File: config.mk
export PLATFORM = ihp-sg13g2
export DESIGN_NAME = inst_queue
export DESIGN_NICKNAME = d
export VERILOG_FILES = /design/src/rtl/inst_queue.sv
export SDC_FILE = /design/constraint.sdc
export NUM_CORES = 1
export LEC_CHECK = 0
export BUFFER_PORTS_ARGS = -buffer_cell sg13g2_buf_4
export CAP_MARGIN = 20
export CORE_MARGIN = 20
export CORE_UTILIZATION = 60
export CTS_CLUSTER_SIZE = 8
export DETAILED_ROUTE_END_ITERATION = 8
export GPL_ROUTABILITY_DRIVEN = 0
export PLACE_DENSITY = 0.82
export SYNTH_ARGS = -nofsm -noshare
export SYNTH_HDL_FRONTEND = slang
export SYNTH_SLANG_ARGS = --single-unit
export TNS_END_PERCENT = 20
File: constraint.sdc
create_clock -name clk -period 1.55 [get_ports clk]
set_input_delay 0.155 -clock clk [delete_from_list [all_inputs] [get_ports clk]]
set_output_delay 0.155 -clock clk [all_outputs]
set_load 0.03 [all_outputs]
File: src/rtl/inst_queue.sv
// In-order instruction queue between fetch and issue; circular buffer with explicit count.
// Define IQ_BYPASS_EN for a zero-latency fetch->issue path when the queue is empty.
module inst_queue #(
  parameter int unsigned DEPTH  = 8,
  parameter int unsigned ADDR_W = 3,
  parameter int unsigned DATA_W = 32
) (
  input  logic              clk,
  input  logic              nRST,
  input  logic              flush,
  input  logic              push_valid,
  output logic              push_ready,
  input  logic [DATA_W-1:0] push_inst,
  input  logic [DATA_W-1:0] push_pc,
  output logic              pop_valid,
  input  logic              pop_ready,
  output logic [DATA_W-1:0] pop_inst,
  output logic [DATA_W-1:0] pop_pc,
  output logic [ADDR_W:0]   count
);

  localparam logic [ADDR_W:0] CountFull = (ADDR_W + 1)'(DEPTH);

  logic [DATA_W-1:0] mem_inst_q [DEPTH];
  logic [DATA_W-1:0] mem_pc_q   [DEPTH];

  logic [ADDR_W-1:0] head_q, head_d;
  logic [ADDR_W-1:0] tail_q, tail_d;
  logic [ADDR_W:0]   count_q, count_d;

  logic stored_valid;
  logic bypass;
  logic bypass_take;
  logic push_fire;
  logic stored_pop;
  logic wr_en;

  always_comb begin
    push_ready   = (count_q != CountFull);
    stored_valid = (count_q != '0) & ~flush;
`ifdef IQ_BYPASS_EN
    bypass       = (count_q == '0) & push_valid & ~flush;
`else
    bypass       = 1'b0;
`endif
    pop_valid    = stored_valid | bypass;
    push_fire    = push_valid & push_ready & ~flush;
    bypass_take  = bypass & pop_ready;
    // A bypassed entry consumed this cycle never lands in storage.
    wr_en        = push_fire & ~bypass_take;
    stored_pop   = stored_valid & pop_ready;

    pop_inst = '0;
    pop_pc   = '0;
    if (bypass) begin
      pop_inst = push_inst;
      pop_pc   = push_pc;
    end else if (stored_valid) begin
      pop_inst = mem_inst_q[head_q];
      pop_pc   = mem_pc_q[head_q];
    end
  end

  always_comb begin
    head_d  = head_q;
    tail_d  = tail_q;
    count_d = count_q;
    if (flush) begin
      head_d  = '0;
      tail_d  = '0;
      count_d = '0;
    end else begin
      if (wr_en) begin
        tail_d = tail_q + 1'b1;
      end
      if (stored_pop) begin
        head_d = head_q + 1'b1;
      end
      unique case ({wr_en, stored_pop})
        2'b10:   count_d = count_q + 1'b1;
        2'b01:   count_d = count_q - 1'b1;
        default: count_d = count_q;
      endcase
    end
  end

  always_ff @(posedge clk or negedge nRST) begin
    if (!nRST) begin
      head_q  <= '0;
      tail_q  <= '0;
      count_q <= '0;
    end else begin
      head_q  <= head_d;
      tail_q  <= tail_d;
      count_q <= count_d;
    end
  end

  // Storage is deliberately left out of reset.
  always_ff @(posedge clk) begin
    if (wr_en) begin
      mem_inst_q[tail_q] <= push_inst;
      mem_pc_q[tail_q]   <= push_pc;
    end
  end

  assign count = count_q;

endmodule

==> run metrics, run 1 <==
crit share post-route 1.09; total CTS buffers 83; Ports 139; Worst setup SP type flip-flop; compound-gate portion of the synthesized area 0.0189; CTS Sinks 522; global-route wire length before repair 119 mm; Seq/Total Area, Yosys 0.571; Synth cell types 36; Area growth syn-to-layout 26.0%; Critical Path AT 1530 ps; Skew-Pair Late Insertion Delay 420 ps; max_slew headroom 0.901; Crit. End Element output port; Place WS 82.3 ps; top cells by area, synth dfrbpq_1 (57%), mux2_1 (21%), mux4_1 (11%); Reg area 25600 sq um; WL Metal2 45.2 mm; Final nets 2459; CP Cell Sequence nor4_2 -> nor3_2 -> buf_1 -> buf_8 -> buf_1 -> buf_4 -> a22oi_1 -> inv_1 -> buf_4; Critical Path RT 1390 ps; Final HPWL DP 55.1 mm; worst setup margin -136 ps; crit path buf inv count 6; worst slew pin tran 247 ps; PortBufs 138; fraction of layout cells with a size suffix above 1 0.169; Synth top area share 0.571; post-synthesis xor/xnor area fraction 0.00162; Initial Utilization 0.612; Yosys top cell by area dfrbpq_1; critical path class flip-flop to output port; row cnt 71; Post-Syn Area 44800 sq um; Pwr per Cell Area 691 nW/um^2; Ys Warns 1; Hold Crit Class primary input to flip-flop; Clock Root Buffer buf_8; setup_tns -4080 ps; vias in the first global route 15.9k; Fin. Hold Viols 0; RSZ-0062 raised after global routing true; Multi-input gate area 15700 sq um; ANT nets after route 0; CP delay by family, top buffers and inverters; pins over their fanout limit 1; worst stage delay on the critical path 220 ps; Max clock buf depth 3; Die ar. 98100 sq um; Metal4 routed WL 1.48 mm; post-route minimum period 1690 ps; largest family of logic cells by synthesized area multiplexers; GR Overflow Total 0; Avg WL per Cell 32.8 um; vias per cell 6.01; Final Non-Filler Cells 2403; MaxCap Viol Count 0; final core occ 0.771; max frequency 593 MHz; Die Wd 313 um; Reg clk slew, reported paths 30 ps; initial antenna violation count 0; most numerous cell in the Yosys netlist dfrbpq_1; Max IR drop VDD 0.0130 V; Via Count 14.4k; multiplexer share of the synthesized area 0.316; LEAKAGE 1610 nW; n_taps 0; drt pass-1 iters 5; CTS tree done; setup violators final 63; ant diodes 0; die height 313 um; Syn Inst Count 1549; failing checks fanout limit, setup timing; Final Skew 12.8 ps; simple-gate area share of the yosys netlist 0.0124; average size of a mapped cell 28.9 sq um; DRC violations left 0; Tot Pwr 39.0 mW; DRT iter0 DRCs 605; FILL cells 2433; FF+latch count, synth 522; slowest CP cell nor4_2; ys flop type dfrbpq_1; Core Footprint 73200 sq um; largest net degree at the start of global routing 17; Tot GR Track Use 0.102; Synth top cells by count dfrbpq_1 (522), mux2_1 (512), mux4_1 (128); DRT Wirelength 78.7 mm; run status finished with violations; H-tree level count 4; DR WL Metal3 32.0 mm; placed cells 2209; CP Max Fanout 8; max-slew violations 0
routing by layer:
| layer | global-route usage | vias to the layer above | share of wire |
|---|---|---|---|
| Metal1 | - | 7385 | - |
| Metal2 | 0.265 | 6830 | 0.57 |
| Metal3 | 0.153 | 217 | 0.41 |
| Metal4 | 0.00278 | 4 | 0.019 |
| Metal5 | 0 | - | 0.00029 |
worst paths after layout:
| kind | startpoint | to | slack, ps | cells after the start |
|---|---|---|---|---|
| worst max-delay path | count[2] | pop_inst[28] | -140 | 9 |
| min in group asynchronous | nRST | count[3] | 310 | 2 |
| max in group asynchronous | nRST | count[0] | 930 | 3 |
| worst max register to register | count[0] | mem_pc_q[7][21] | 70 | 8 |
| worst min-delay path | push_valid | tail_q[1] | 70 | 5 |
| worst min register to register | mem_inst_q[4][24] | mem_inst_q[4][24] | 310 | 1 |
sequential cells by signal (all words and copies together) (netlist names):
name,cells
mem_inst_q,256
mem_pc_q,256
count,4
head_q,3
tail_q,3
cell families after synthesis:
logic type | count (synthesis)
AND/OR/NAND/NOR | 57
XOR/XNOR | 5
flip-flops | 522
multiplexers | 640
AO/OA/AOI/OAI | 78
other | 1
buffers and inverters | 246
final cells by class:
type / count / area share
Timing Repair Buffer: 423 / 0.118
Inverter: 68 / 0.00685
Tie cell: 512 / 0.0658
Sequential cell: 522 / 0.453
Multi-Input combinational cell: 780 / 0.278
Clock buffer: 98 / 0.0784
report_power, final:
part           internal, mW  switching [mW]
Clock                  9.12            4.25
Sequential             21.1           0.783
Combinational          2.33            1.37
cells in the final DEF, fill, tap and decap left out, types with 6 or more instances in the layout:
master / count
mux4_1: 128
buf_1: 74
mux2_1: 512
nand2_1: 7
dlygate4sd3_1: 66
buf_4: 153
buf_2: 48
inv_2: 9
a22oi_1: 64
inv_1: 59
dfrbpq_1: 517
buf_16: 118
tiehi: 512
a21oi_1: 6
nor2_1: 12
buf_8: 62
nand2b_1: 7
per-stage QoR:
stage               cell area [sq um]  hold slack, ps
CTS                             55500            32.0
detailed placement              49300             309
floorplan                       48500             252
finish                          56400            65.3
global placement                49300             308
global route                    56400            22.7
tightest hold or removal path, cell delays in order:
cell and delay, ps:
buf_4 70, nand2_1 40, a21oi_2 60, xnor2_1 80
nor2_1 30
what timing repair did:
| action | CTS | global route |
|---|---|---|
| hold buffers | 66 | 0 |
| endpoints found under the hold margin | 517 | 0 |
| endpoints found under the setup margin | 64 | 315 |
| setup buffers | 12 | 19 |
| gates resized for setup | 90 | 86 |
| pin swaps | 11 | 32 |
Power figures use the tool's default switching activity.
==> run 2, diff against run 1 <==
--- a/config.mk
+++ b/config.mk
@@ -13,6 +13,7 @@
 export DETAILED_ROUTE_END_ITERATION = 8
 export GPL_ROUTABILITY_DRIVEN = 0
 export PLACE_DENSITY = 0.82
+export SKIP_CTS_REPAIR_TIMING = 1
 export SYNTH_ARGS = -nofsm -noshare
 export SYNTH_HDL_FRONTEND = slang
 export SYNTH_SLANG_ARGS = --single-unit
==> run metrics, run 2 (synthesis results as in run 1) <==
Clock Root Buffer buf_8; Hold Crit Class primary input to flip-flop; Critical Path AT 1580 ps (+50 ps); Final nets 2437 (-0.89%); total CTS buffers 83 (unchanged); max_slew headroom 0.888 (-0.0138); global-route wire length before repair 116 mm (-2.8%); pins over their fanout limit 1 (unchanged); ant diodes 0 (unchanged); setup violators final 63 (unchanged); DR top layer Metal5; max-slew violations 0 (unchanged); crit share post-route 1.12 (+0.0344); Avg WL per Cell 32.5 um (-0.78%); initial antenna violation count 0 (unchanged); GR Overflow Total 0 (unchanged); CTS tree done; Via Count 14.2k (-1.3%); DRT iter0 DRCs 628 (+3.8%); DR WL Metal3 31.7 mm (-1.0%); Worst setup SP type flip-flop; ANT nets after route 0 (unchanged); fraction of layout cells with a size suffix above 1 0.158 (-0.0110); Initial Utilization 0.612 (unchanged); post-route minimum period 1740 ps (+53.3 ps); MaxCap Viol Count 0 (unchanged); worst slew pin tran 282 ps (+34.5 ps); Die Wd 313 um (unchanged); Max clock buf depth 3 (unchanged); setup_tns -7050 ps (-2970 ps); DRT Wirelength 77.4 mm (-1.7%); final non-filler cell area 55300 sq um (-2.0%); Ports 139 (unchanged); Max IR drop VDD 0.0292 V (+120%); vias in the first global route 15.5k (-2.9%); Reg clk slew, reported paths 20 ps (about the same); CP Max Fanout 5 (-3); critical path class flip-flop to output port; Core Footprint 73200 sq um (unchanged); placed inst area 49300 sq um (unchanged); most frequent cells in the layout dfrbpq_1 (517), mux2_1 (512), tiehi (512), buf_4 (175), mux4_1 (128); Final Skew 4.72 ps (-8.06 ps); H-tree level count 4 (unchanged); PortBufs 138 (unchanged); LEAKAGE 1640 nW (+1.4%); Final HPWL DP 55.1 mm (unchanged); Pwr per Cell Area 702 nW/um^2 (+1.7%); most common cell after layout, fill and taps aside dfrbpq_1; Fin. Hold Viols 0 (unchanged); Metal4 routed WL 1.45 mm (-1.8%); Tot GR Track Use 0.0996 (-0.00270); Skew-Pair Late Insertion Delay 410 ps (about the same); Crit. End Element output port; n_taps 0 (unchanged); Die ar. 98100 sq um (unchanged); Area growth syn-to-layout 23.4%; vias per cell 5.98 (-0.39%); RSZ-0062 raised after global routing true; run status finished with violations; row cnt 71 (unchanged); DRC violations left 0 (unchanged); failing checks fanout limit, setup timing; worst setup margin -190 ps (-53.3 ps); CTS Sinks 522 (unchanged); WL Metal2 44.2 mm (-2.1%); max frequency 575 MHz (-3.1%); largest net degree at the start of global routing 17 (unchanged); FILL cells 2557 (+5.1%); die height 313 um (unchanged); Critical Path RT 1390 ps (about the same); drt pass-1 iters 5 (unchanged)
run 2: cell count changes in the layout (fill, tap and decap cells not counted), moves of 3 or more:
cell | before | now
buf_4 | 153 | 175
buf_8 | 62 | 38
buf_2 | 48 | 45
inv_1 | 59 | 65
inv_2 | 9 | 3
buf_16 | 118 | 99
run 2: cell type report:
class	count	area, sq um	area share
timing repair buffer	401	5540	0.100
sequential	522	25600	0.463
clock buffer	98	4420	0.0800
tie	512	3720	0.0672
inverter	68	376	0.00679
multi-input combinational	780	15700	0.283
run 2: path summary, 6_finish.rpt:
path,startpoint,endpoint,slack [ps],depth (start not counted)
setup / recovery,count[1],pop_pc[17],-190,8
hold / removal,flush,head_q[2],30,3
setup reg to reg,count[1],mem_inst_q[2][17],100,7
hold reg to reg,mem_inst_q[4][24],mem_inst_q[4][24],310,1
max in group asynchronous,nRST,count[0],930,3
min in group asynchronous,nRST,count[3],310,2
run 2: critical path, stage by stage (launching register included):
cell	delay (ps)
dfrbpq_2	190
nor4_2	260
nor3_2	120
buf_8	110
buf_16	80
buf_16	70
a22oi_1	160
inv_1	100
buf_8	100
run 2: per-layer routing:
layer   up-vias  global-route usage
Metal1     7328                   -
Metal2     6695               0.255
Metal3      221               0.151
Metal4        4             0.00265
Metal5        -                   0
run 2: power breakdown:
group	switching, mW	total, mW	internal [mW]
sequential	0.781	21.9	21.1
combinational	1.34	3.60	2.25
clock	4.22	13.3	9.12
total	6.34	38.8	32.5
run 2: stage by stage:
stage / util / cells / setup slack (ps) / hold slack [ps] / power (mW)
finish: 0.756 / 2381 / -190 / 28.1 / 38.8
global placement: 0.674 / 2209 / 124 / 308 / 25.2
floorplan: - / 2060 / 309 / 252 / 24.4
detailed placement: 0.674 / 2209 / 82.3 / 309 / 25.4
CTS: 0.735 / 2307 / -342 / -120 / 38.7
global route: 0.756 / 2381 / -319 / 3.84 / 39.8
==> run 3, diff against run 2 <==
--- a/config.mk
+++ b/config.mk
@@ -7,7 +7,7 @@
 export LEC_CHECK = 0
 export BUFFER_PORTS_ARGS = -buffer_cell sg13g2_buf_4
 export CAP_MARGIN = 20
-export CORE_MARGIN = 20
+export CORE_MARGIN = 24
 export CORE_UTILIZATION = 60
 export CTS_CLUSTER_SIZE = 8
 export DETAILED_ROUTE_END_ITERATION = 8
==> run metrics, run 3 (synthesis results as in run 1) <==
run status finished with violations; failing checks fanout limit, setup timing; max-slew violations 0 (unchanged); Clock Root Buffer buf_8; ANT nets after route 0 (unchanged); ant diodes 0 (unchanged); Critical Path AT 1570 ps (about the same); Worst setup SP type flip-flop; WL Metal2 44.4 mm (+0.41%); row cnt 71 (unchanged); Skew-Pair Late Insertion Delay 410 ps (about the same); Final nets 2441 (+0.16%); Die ar. 103000 sq um (+5.2%); DRT iter0 DRCs 606 (-3.5%); Die Wd 321 um (+2.6%); Tot Pwr 38.8 mW (about the same); CTS Sinks 522 (unchanged); n_taps 0 (unchanged); Final Skew 5.35 ps (+0.627 ps); largest net degree at the start of global routing 17 (unchanged); Area growth syn-to-layout 23.7%; worst slew pin tran 266 ps (-16.1 ps); DRT Wirelength 78.5 mm (+1.4%); vias in the first global route 15.3k (-1.1%); crit share post-route 1.11 (-0.0126); H-tree level count 4 (unchanged); GR Overflow Total 0 (unchanged); Final HPWL DP 55.5 mm (+0.81%); RR Startpoint count[1]; PortBufs 138 (unchanged); global-route wire length before repair 116 mm (+0.43%); DR top layer Metal4; Tot GR Track Use 0.0962 (-0.00339); Initial Utilization 0.611 (-0.00108); max frequency 581 MHz (+1.1%); Metal4 routed WL 1.35 mm (-7.3%); Max clock buf depth 3 (unchanged); post-route minimum period 1720 ps (-19.5 ps); slack of the worst reg-to-reg path 20 ps (-80 ps); vias per cell 5.95 (-0.60%); Crit. End Element output port; CTS tree done; worst setup margin -170 ps (+19.5 ps); MaxCap Viol Count 0 (unchanged); Via Count 14.2k (-0.44%); R2R depth 7 (unchanged); Core Footprint 73300 sq um (+0.18%); placed cells 2212 (+0.14%); Fin. Hold Viols 0 (unchanged); Final Non-Filler Cells 2385 (+0.17%); most frequent cells in the layout dfrbpq_1 (517), mux2_1 (512), tiehi (512), buf_4 (158), mux4_1 (128); Avg WL per Cell 32.9 um (+1.2%); DR WL Metal3 32.7 mm (+3.2%); Hold Crit Start pop_ready; pins over their fanout limit 1 (unchanged); Reg clk slew, reported paths 30 ps (about the same); total CTS buffers 83 (unchanged); Reg-to-Reg End mem_inst_q[2][17]; LEAKAGE 1630 nW (-0.47%); setup violators final 63 (unchanged); Hold Crit Class primary input to flip-flop; most common cell after layout, fill and taps aside dfrbpq_1; RSZ-0062 raised after global routing true; worst hold endpoint count[3]; Pwr per Cell Area 701 nW/um^2 (-0.22%); Max IR drop VDD 0.0175 V (-40%); max_slew headroom 0.894 (+0.00641); Critical Path RT 1390 ps (about the same); CP Max Fanout 7 (+2); Ports 139 (unchanged); critical path class flip-flop to output port; DRC violations left 0 (unchanged); initial antenna violation count 0 (unchanged); die height 321 um (+2.6%); drt pass-1 iters 5 (unchanged); fraction of layout cells with a size suffix above 1 0.158 (about the same); Worst Hold Depth 4 (+1)
## run 3: cell types whose count changed in the layout (fill, tap and decap cells not counted), sizes merged
cell,before,now
buf,433,437
## run 3: routing by layer
layer | global-route usage | vias up
Metal1 | - | 7346
Metal2 | 0.244 | 6646
Metal3 | 0.149 | 194
Metal4 | 0.00185 | 0
Metal5 | 0 | -
## run 3: worst max path at each step
stage / startpoint / to / cells past startpoint
floorplan: count[1] / mem_inst_q[0][10] / 7
global placement: count[0] / mem_inst_q[2][21] / 6
detailed placement: count[0] / mem_inst_q[2][21] / 6
CTS: count[0] / pop_inst[28] / 7
global route: count[2] / pop_inst[15] / 8
finish: count[2] / pop_pc[3] / 7
## run 3: power breakdown
part	switching (mW)	total (mW)	internal, mW
Combinational	1.38	3.64	2.25
Clock	4.20	13.3	9.12
Sequential	0.773	21.9	21.1
## run 3: area by class of cell
class | count | area (sq um)
flip-flops and latches | 522 | 25600
fillers | 2613 | 17900
multi-input cells | 780 | 15700
repair buffers | 405 | 5680
clock buffers | 98 | 4420
tie cells | 512 | 3720
inverters | 68 | 381
## run 3: through the flow
| stage | util | setup WS (ps) | hold WS [ps] | TNS, ps | instance area [sq um] |
|---|---|---|---|---|---|
| 2_1_floorplan | - | 309 | 252 | 0 | 48500 |
| 3_3_place_gp | 0.673 | 135 | 308 | 0 | 49400 |
| 3_5_place_dp | 0.673 | 83.3 | 309 | 0 | 49400 |
| 4_1_cts | 0.734 | -358 | -124 | -17650 | 53800 |
| 5_1_grt | 0.756 | -290 | 38.7 | -15400 | 55400 |
| 6_report | 0.756 | -170 | 61.8 | -6400 | 55400 |
## run 3: worst max-delay path, cell delays in order (launching register included)
cell and delay (ps):
dfrbpq_2 190, nor4_2 250, nor3_2 150, buf_8 120, buf_8 90, a22oi_1 160
inv_1 80, buf_4 110
